**src/rtl/mux_nx1_rr_reg_if.sv**
```systemverilog
// Handshake bundle for mux_nx1_rr_reg: N producer channels in, one registered beat out.
// The slave modport is the mux side; the master modport is the producer/consumer side.
interface mux_nx1_rr_reg_if #(
    parameter int NUM_CH = 8,
    parameter int WIDTH  = 1,
    parameter int SEL_W  = $clog2(NUM_CH)
);
    logic [NUM_CH*WIDTH-1:0] in_data;
    logic [NUM_CH-1:0]       in_valid;
    logic [NUM_CH-1:0]       in_ready;
    logic                    mode;
    logic [SEL_W-1:0]        sel;
    logic [WIDTH-1:0]        out_data;
    logic [SEL_W-1:0]        out_ch;
    logic                    out_valid;
    logic                    out_ready;

    modport slave (
        input  in_data, in_valid, mode, sel, out_ready,
        output in_ready, out_data, out_ch, out_valid
    );

    modport master (
        output in_data, in_valid, mode, sel, out_ready,
        input  in_ready, out_data, out_ch, out_valid
    );
endinterface

```
**src/rtl/mux_nx1_rr_reg.sv**
```systemverilog
// N-to-1 mux with a one-entry registered output, fixed-select or round-robin grant.
// Define MUX_BEAT_CNT_EN to add the saturating 16-bit accepted-beat counter port beat_cnt.
module mux_nx1_rr_reg #(
    parameter int NUM_CH = 8,
    parameter int WIDTH  = 1,
    parameter int SEL_W  = $clog2(NUM_CH)
) (
    input  logic                clk,
    input  logic                rst,
    mux_nx1_rr_reg_if.slave     bus
`ifdef MUX_BEAT_CNT_EN
    ,
    output logic [15:0]         beat_cnt
`endif
);

    logic [WIDTH-1:0]  out_data_r;
    logic [SEL_W-1:0]  out_ch_r;
    logic              out_valid_r;
    logic [SEL_W-1:0]  ptr_r;

    logic              load_en_s;
    logic              gnt_found_s;
    logic [SEL_W-1:0]  gnt_idx_s;
    logic              hs_s;
    logic [NUM_CH-1:0] in_ready_s;
    logic [SEL_W-1:0]  ptr_next_s;

    assign load_en_s  = !out_valid_r || bus.out_ready;
    assign hs_s       = gnt_found_s && load_en_s && !rst;
    assign ptr_next_s = (gnt_idx_s == SEL_W'(NUM_CH - 1)) ? {SEL_W{1'b0}} : gnt_idx_s + SEL_W'(1);

    // Grant selection: exact sel match in fixed mode, first valid from ptr with wrap in round-robin.
    always_comb begin
        int  idx_v;
        logic hit_v;
        gnt_found_s = 1'b0;
        gnt_idx_s   = {SEL_W{1'b0}};
        idx_v       = 0;
        hit_v       = 1'b0;
        if (bus.mode == 1'b0) begin
            // sel values at or above NUM_CH match no k, so they never grant.
            for (int k = 0; k < NUM_CH; k++) begin
                hit_v       = (SEL_W'(k) == bus.sel) && bus.in_valid[k];
                gnt_idx_s   = hit_v ? SEL_W'(k) : gnt_idx_s;
                gnt_found_s = gnt_found_s || hit_v;
            end
        end else begin
            for (int k = 0; k < NUM_CH; k++) begin
                idx_v       = int'(ptr_r) + k;
                idx_v       = (idx_v >= NUM_CH) ? idx_v - NUM_CH : idx_v;
                hit_v       = !gnt_found_s && bus.in_valid[idx_v];
                gnt_idx_s   = hit_v ? SEL_W'(idx_v) : gnt_idx_s;
                gnt_found_s = gnt_found_s || hit_v;
            end
        end
    end

    // One-hot ready toward the granted channel only.
    always_comb begin
        in_ready_s            = {NUM_CH{1'b0}};
        in_ready_s[gnt_idx_s] = hs_s;
    end

    assign bus.in_ready  = in_ready_s;
    assign bus.out_data  = out_data_r;
    assign bus.out_ch    = out_ch_r;
    assign bus.out_valid = out_valid_r;

    // Output buffer and round-robin pointer; a drain without a new grant empties the buffer.
    always_ff @(posedge clk) begin
        if (rst) begin
            out_data_r  <= {WIDTH{1'b0}};
            out_ch_r    <= {SEL_W{1'b0}};
            out_valid_r <= 1'b0;
            ptr_r       <= {SEL_W{1'b0}};
        end else if (hs_s) begin
            out_data_r  <= bus.in_data[int'(gnt_idx_s)*WIDTH +: WIDTH];
            out_ch_r    <= gnt_idx_s;
            out_valid_r <= 1'b1;
            ptr_r       <= bus.mode ? ptr_next_s : ptr_r;
        end else if (bus.out_ready) begin
            out_valid_r <= 1'b0;
        end else begin
            out_valid_r <= out_valid_r;
        end
    end

`ifdef MUX_BEAT_CNT_EN
    logic [15:0] beat_cnt_r;

    // Saturating count of accepted input beats.
    always_ff @(posedge clk) begin
        if (rst) begin
            beat_cnt_r <= 16'h0000;
        end else if (hs_s && (beat_cnt_r != 16'hFFFF)) begin
            beat_cnt_r <= beat_cnt_r + 16'h0001;
        end else begin
            beat_cnt_r <= beat_cnt_r;
        end
    end

    assign beat_cnt = beat_cnt_r;
`endif

endmodule

```
**src/flat_wrapper.sv**
```systemverilog
// flat-port wrapper written by rule: the top's interface ports become plain ports
module mux_nx1_rr_reg_flat 
#(
    parameter int NUM_CH = 8,
    parameter int WIDTH  = 1,
    parameter int SEL_W  = $clog2(NUM_CH)
)
  (clk, rst, bus_in_data, bus_in_valid, bus_mode, bus_sel, bus_out_ready, bus_in_ready, bus_out_data, bus_out_ch, bus_out_valid);
  mux_nx1_rr_reg_if #(.NUM_CH(NUM_CH), .WIDTH(WIDTH), .SEL_W(SEL_W)) bus_i ();
  input  logic clk;
  input  logic rst;
  input wire logic [$bits(bus_i.in_data)-1:0] bus_in_data;
  input wire logic [$bits(bus_i.in_valid)-1:0] bus_in_valid;
  input wire logic [$bits(bus_i.mode)-1:0] bus_mode;
  input wire logic [$bits(bus_i.sel)-1:0] bus_sel;
  input wire logic [$bits(bus_i.out_ready)-1:0] bus_out_ready;
  output wire logic [$bits(bus_i.in_ready)-1:0] bus_in_ready;
  output wire logic [$bits(bus_i.out_data)-1:0] bus_out_data;
  output wire logic [$bits(bus_i.out_ch)-1:0] bus_out_ch;
  output wire logic [$bits(bus_i.out_valid)-1:0] bus_out_valid;
  assign bus_i.in_data = bus_in_data;
  assign bus_i.in_valid = bus_in_valid;
  assign bus_i.mode = bus_mode;
  assign bus_i.sel = bus_sel;
  assign bus_i.out_ready = bus_out_ready;
  assign bus_in_ready = bus_i.in_ready;
  assign bus_out_data = bus_i.out_data;
  assign bus_out_ch = bus_i.out_ch;
  assign bus_out_valid = bus_i.out_valid;
  mux_nx1_rr_reg #(.NUM_CH(NUM_CH), .WIDTH(WIDTH), .SEL_W(SEL_W)) u_core (.clk(clk), .rst(rst), .bus(bus_i));
endmodule
```
**config.mk**
```make
export PLATFORM = asap7
export DESIGN_NAME = mux_nx1_rr_reg_flat
export DESIGN_NICKNAME = d
export VERILOG_FILES = /design/src/rtl/mux_nx1_rr_reg_if.sv /design/src/rtl/mux_nx1_rr_reg.sv /design/src/flat_wrapper.sv
export SDC_FILE = /design/constraint.sdc
export NUM_CORES = 1
export LEC_CHECK = 0
export BUFFER_PORTS_ARGS = -buffer_cell BUFx3_ASAP7_75t_R
export CORE_ASPECT_RATIO = 0.8
export CORE_UTILIZATION = 40
export CORNER = WC
export DETAILED_ROUTE_END_ITERATION = 6
export MAX_ROUTING_LAYER = M5
export PLACE_DENSITY = 0.72
export SLEW_MARGIN = 30
export SYNTH_ARGS = -nofsm -noshare
export SYNTH_HDL_FRONTEND = slang
export SYNTH_SLANG_ARGS = --single-unit
```
**constraint.sdc**
```tcl
# times in ps, capacitances in fF
create_clock -name clk -period 830 [get_ports clk]
set_input_delay 41.5 -clock clk [delete_from_list [all_inputs] [get_ports clk]]
set_output_delay 41.5 -clock clk [all_outputs]
set_load 2 [all_outputs]
```
Word-level counts from Yosys, hierarchy flattened
Index checks and enable logic that the tools add are counted.

Add/subtract/negate cells: 16. $mul: 0. Divide/modulo/power cells: 0. Order comparisons: 18. Equality and inequality tests: 8. Shifts and indexed selects: 1. Multiplexer cells: 54. Bitwise operators: 1. Reduce and logical (&&, ||, !) cells: 45.

Operator list (number): $lt A32 B5 Y1 const B (8); $mux W32 (8); $ge A32 B5 Y1 const B (7); $sub A32 B5 Y32 const B (7); $mux W3 (16); $bmux W1 S3 (8); $mux W1 (21); $logic_and A1 B1 Y1 (18); $add A3 B3 Y4 const B (4); $logic_or A1 B1 Y1 (15); $eq A3 B3 Y1 const A (4); $logic_not A1 Y1 (9); $add A3 B2 Y4 const B (2); $and A8 B8 Y8 (1); $shiftx A8 B4 Y1 (1); $eq A2 B3 Y1 const A (2); $sub A3 B4 Y5 const B (1); $add A3 B1 Y4 const B (1); $ge A3 B4 Y1 const B (1); $lt A3 B4 Y1 const B (1); $add A3 B1 Y3 const B (1); $demux W1 S3 (1); $eq A1 B3 Y1 const A (1); $eq A3 B3 Y1 const B (1); other kinds (4) (4).

Bits in registers: 8. Latch bits: 0. Memory bits (writable): 0. ROM bits: 0. Input bits: 23. Output and inout port bits: 13. Memories kept: 0.

Longest topological paths before layout
Word-level depth: 32. Mapped depth: 14. Depth with buffers taken out: 11.

Worst setup path before layout
No wires, ideal clock.

Path kind: reg2reg. Start: reg u_core.ptr_r[1]. End: reg u_core.out_data_r, in the netlist u_core.bus.out_data. Library setup time: 26.8 ps. Data arrival time: 656.9 ps. Data required time: 803.2 ps. Setup slack: 146.3 ps. Stages on the path, launching flop included: 15. Path buffers: 3. Period minus slack after synthesis: 683.7 ps. Path through: DFFHQNx1 BUFx12f NOR2x2 XNOR2x2 OR3x2 OA21x2 AND4x1 OR3x1 AO32x1 BUFx6f OA21x2 AO22x1 AOI211x1 OA211x2 BUFx6f.

Cells in the longest elaborated chain, start to end: 29.

RTL lines: from (decl) (line mux_nx1_rr_reg.sv:20) `logic [SEL_W-1:0] ptr_r;`; from (signal assigned) (line mux_nx1_rr_reg.sv:76) `ptr_r <= {SEL_W{1'b0}};`; from (signal assigned) (line mux_nx1_rr_reg.sv:81) `ptr_r <= bus.mode ? ptr_next_s : ptr_r;`; branches (longest 29 deep; another with $sub A32 B5 Y32); to (signal assigned) (line mux_nx1_rr_reg.sv:73) `out_data_r <= {WIDTH{1'b0}};`; to (signal assigned) (line mux_nx1_rr_reg.sv:78) `out_data_r <= bus.in_data[int'(gnt_idx_s)*WIDTH +: WIDTH];`; to (decl) (line mux_nx1_rr_reg.sv:17) `logic [WIDTH-1:0] out_data_r;`.

Several ways; the timed one is not identified. The select of a mux whose other input is x is not followed. A chain may end at the register's enable or synchronous reset.

Final worst setup path
Start: reg u_core.ptr_r[0]. End: out bus_in_ready[7].

Cells in the longest elaborated chain, start to end: 32.

RTL lines: $add A3 B1 Y4, or another cell as far along (line mux_nx1_rr_reg.sv:50) `idx_v = int'(ptr_r) + k;`; $sub A32 B5 Y32, or another cell as far along (line mux_nx1_rr_reg.sv:51) `idx_v = (idx_v >= NUM_CH) ? idx_v - NUM_CH : idx_v;`; $mux W32 or $bmux W1 S3 (tied branches) (line mux_nx1_rr_reg.sv:51, mux_nx1_rr_reg.sv:52); $bmux W1 S3 or $mux W1 (tied branches) (line mux_nx1_rr_reg.sv:52) `hit_v = !gnt_found_s && bus.in_valid[idx_v];`; $mux W1 (implied by the code) (line mux_nx1_rr_reg.sv:52); $mux W1 (implied by the code) or $logic_not A1 Y1 (tied branches) (line mux_nx1_rr_reg.sv:52); $logic_and A1 B1 Y1 (line mux_nx1_rr_reg.sv:52); $logic_or A1 B1 Y1 (line mux_nx1_rr_reg.sv:54) `gnt_found_s = gnt_found_s || hit_v;`; [16 not listed]; $logic_and A1 B1 Y1 (line mux_nx1_rr_reg.sv:52); $mux W3 (line mux_nx1_rr_reg.sv:53) `gnt_idx_s = hit_v ? SEL_W'(idx_v) : gnt_idx_s;`; $mux W3 (line mux_nx1_rr_reg.sv:41) `if (bus.mode == 1'b0) begin`; $lt A3 B4 Y1 (implied by the code) or $ge A3 B1 Y1 (tied branches) (line mux_nx1_rr_reg.sv:62) `in_ready_s[gnt_idx_s] = hs_s;`; $logic_and A1 B1 Y1 (implied by the code) (line mux_nx1_rr_reg.sv:62); $mux W1 (implied by the code) (line mux_nx1_rr_reg.sv:62); $demux W1 S3 (line mux_nx1_rr_reg.sv:62); $and A8 B8 Y8 (no source line) (*); to (decl) (line flat_wrapper.sv:17) `output wire logic [$bits(bus_i.in_ready)-1:0] bus_in_ready;`.

Every way passes the cells marked *; elsewhere a longest branch is shown, timed or not. The select of a mux whose other input is x is not followed.

==> results.toml <==
[clock_tree]
cts_tree = "done"
clk_pin_slew_ps = 28
numClockSinks = 8
clock_latency_ps = 58
clockBufferDepth = 2
cts_buffers = 3
clockRootBuffer = "BUFx2"
htreeDepth = 1

[die]
fp.dieW_um = 11.4
initial_core_util_pct = 41.4
rows = 27
fp.dieArea_um2 = 108
fp.coreArea_um2 = 68.1
io_pins = 36
die_h_um = 9.51

[detailed_routing]
wirelength_um = 605
drt_iter0_drc = 50
avgRoutedWirePerCell_um = 1.78
dr.pass1.iters = 3
routed_via_density = 7.25
drc = 0
vias = 2458
antenna_left = 0

[sta]
clock_skew_ps = 3.16
slew_viol_final = 0
fin_crit_ps = 797
rsz0062_at_grt = "no"
hold_violations = 0
fin_setup_tns_ps = 0
post-route-period-util_pct = 96.0
worst_slew_pin_slew_ps = 139
finalSetupViolCount = 0
max_freq_ghz = 1.26
timing.slew.headroom_pct = 56.5

[grt]
grt-ovfl-total = 0
grt_pass1_vias = 2174
grt_usage_pct = 8.89
grt_pass1_wl_um = 969
grt_max_degree = 26

[final_layout]
nets = 309
final_cell_mix = "BUFx3, AND2x2, INVx1"
fill_cells = 363
drive_gt1_share_pct = 50.2
layout_commonest_cell = "BUFx3"
final_area_um2 = 31.9
area_growth_pct = 13.2
num_antenna_cells = 0

[placed_design]
dpl_cell_area_um2 = 31.3
place_hpwl_um = 511
port_buffers = 35
gp_congestion = 0.589

[yosys]
netlist_area_um2 = 28.2
synth_cells = 252
synth_nets = 275
seq_area_frac_synth_pct = 8.27
ys_warn_count = 1
ys_types = 43
ys_ff_latch = 8
avgSynthCellArea_um2 = 0.112

[power_and_ir_drop]
total_power_mw = 0.0702
vdd_drop_max_uv = 531
power_per_cell_area_nw_per_um2 = 2200
p_leak_nw = 385

[min_path]
min_path_cells = 3
hold_start = "bus_out_ready"
hold_path.class = "input port to register"
holdPathEnd = "u_core.bus.out_valid"

[worst_setup_path]
crit_fanout = 12
crit_path_end_kind = "output port"
r2r_setup_slack_ps = 110
cp.required_ps = 789
rr_worst_depth = 11
arrival_ps = 755
r2r-end = "u_core.bus.out_data"
crit_path_start_kind = "register"
rr_startpoint = "u_core.ptr_r[0]"
startpoint = "u_core.ptr_r[0]"
path_class = "register to output port"

[flow_run]
drv_cap = 0

[run_status]
status = "complete, no violations"
-- through the flow --
stage / worst slack, ps / hold slack, ps / util (%) / cells
after floorplan: 146 / 32.8 / - / 252
after global placement: 83.9 / 68.2 / 46.0 / 331
after detailed placement: 73.6 / 66.9 / 46.0 / 331
after CTS: 5.06 / 2.15 / 46.4 / 335
after global routing: 5.95 / 16.8 / 46.9 / 339
final: 33.2 / 20.3 / 46.9 / 339
-- state kept, by name, indices dropped and copies added (netlist names) --
register,flops
u_core.ptr_r,3
u_core.bus.out_valid,1
u_core.bus.out_data,1
u_core.bus.out_ch,3
-- power breakdown --
group | total [mW] | internal [mW] | leakage [nW] | switching, mW
clock | 0.00737 | 0.00378 | 3.77 | 0.00358
sequential | 0.0110 | 0.0103 | 22.2 | 0.000686
combinational | 0.0519 | 0.0254 | 359 | 0.0261
-- cell usage after synthesis --
library cell | n | area, um2
AO32x1 | 4 | 0.467
BUFx5 | 2 | 0.233
AO21x1 | 17 | 1.49
BUFx2 | 3 | 0.219
AOI221x1 | 2 | 0.408
NOR2x1 | 13 | 1.14
AOI22x1 | 1 | 0.146
OA211x2 | 18 | 2.10
AND2x4 | 1 | 0.146
AND2x2 | 28 | 2.45
AND4x2 | 3 | 0.350
AND3x1 | 13 | 1.14
AOI21x1 | 9 | 1.05
BUFx6f | 5 | 0.729
OA22x2 | 1 | 0.146
OR3x2 | 5 | 0.510
AO221x2 | 1 | 0.160
NAND2x1 | 12 | 1.05
INVx1 | 26 | 1.14
DFFHQNx1 | 8 | 2.33
XNOR2x2 | 6 | 0.962
XNOR2x1 | 1 | 0.175
AO211x2 | 3 | 0.700
AOI211x1 | 6 | 1.05
OR2x2 | 3 | 0.262
BUFx8 | 2 | 0.350
OR2x4 | 4 | 0.467
NAND3x1 | 1 | 0.160
AO31x2 | 2 | 0.467
NOR3x1 | 4 | 0.642
AO221x1 | 2 | 0.292
BUFx12f | 1 | 0.262
AND5x2 | 1 | 0.292
AO21x2 | 1 | 0.102
NAND2x2 | 3 | 0.437
NOR2x2 | 1 | 0.146
OA21x2 | 13 | 1.33
OAI21x1 | 4 | 0.467
AO22x1 | 3 | 0.394
AND4x1 | 7 | 0.714
XOR2x2 | 1 | 0.160
OR3x1 | 10 | 0.875
OR4x1 | 1 | 0.102
-- final cells by class --
class	instances	area (um2)	area share (%)
multi-input cells	205	22.9	71.8
repair buffers	42	3.63	11.4
flip-flops and latches	8	2.35	7.35
well taps	54	1.57	4.93
inverters	26	1.15	3.61
clock buffers	4	0.292	0.913
-- logic make-up (layout without fill, tap and decap cells) --
family,after synthesis,count (layout),synth area share (%)
compound gates,87,87,38.2
flops,8,8,8.27
buf+inv,39,72,10.4
simple gates,110,110,38.6
xor+xnor,8,8,4.60
-- timing repair --
action / in CTS / in global routing
resized for setup: 0 / 1
hold buffers: 0 / 1
setup buffers: 0 / 3
hold endpoints to repair: 0 / 1
setup endpoints to repair: 0 / 6
-- worst max-delay path by stage --
stage | end | slack (ps) | depth (start not counted)
after floorplan | u_core.bus.out_data | 146 | 14
after CTS | bus_in_ready[7] | 5 | 11
after global placement | bus_in_ready[7] | 84 | 11
after global routing | bus_in_ready[7] | 6 | 11
final | bus_in_ready[7] | 33 | 11
after detailed placement | bus_in_ready[7] | 74 | 11
-- metal layers --
layer  up-vias  wire (um)  global-route usage, %
M1         977          -                      -
M2        1320        270                   18.3
M3         148        268                   12.6
M4          13         53                   1.45
M5           0         12                  0.754
M6           0          0                      -
M7           -          0                      -
-- critical path, cell delays in order (launching register included) --
cell	delay (ps)
DFFHQNx1	136
INVx2	61
OA211x2	82
OR3x2	65
OA21x2	44
AO31x2	34
OR3x1	64
AO21x1	55
OA21x2	51
AND2x2	40
AND2x2	32
BUFx3	29
Note: power is estimated with default switching activity, not from simulation.
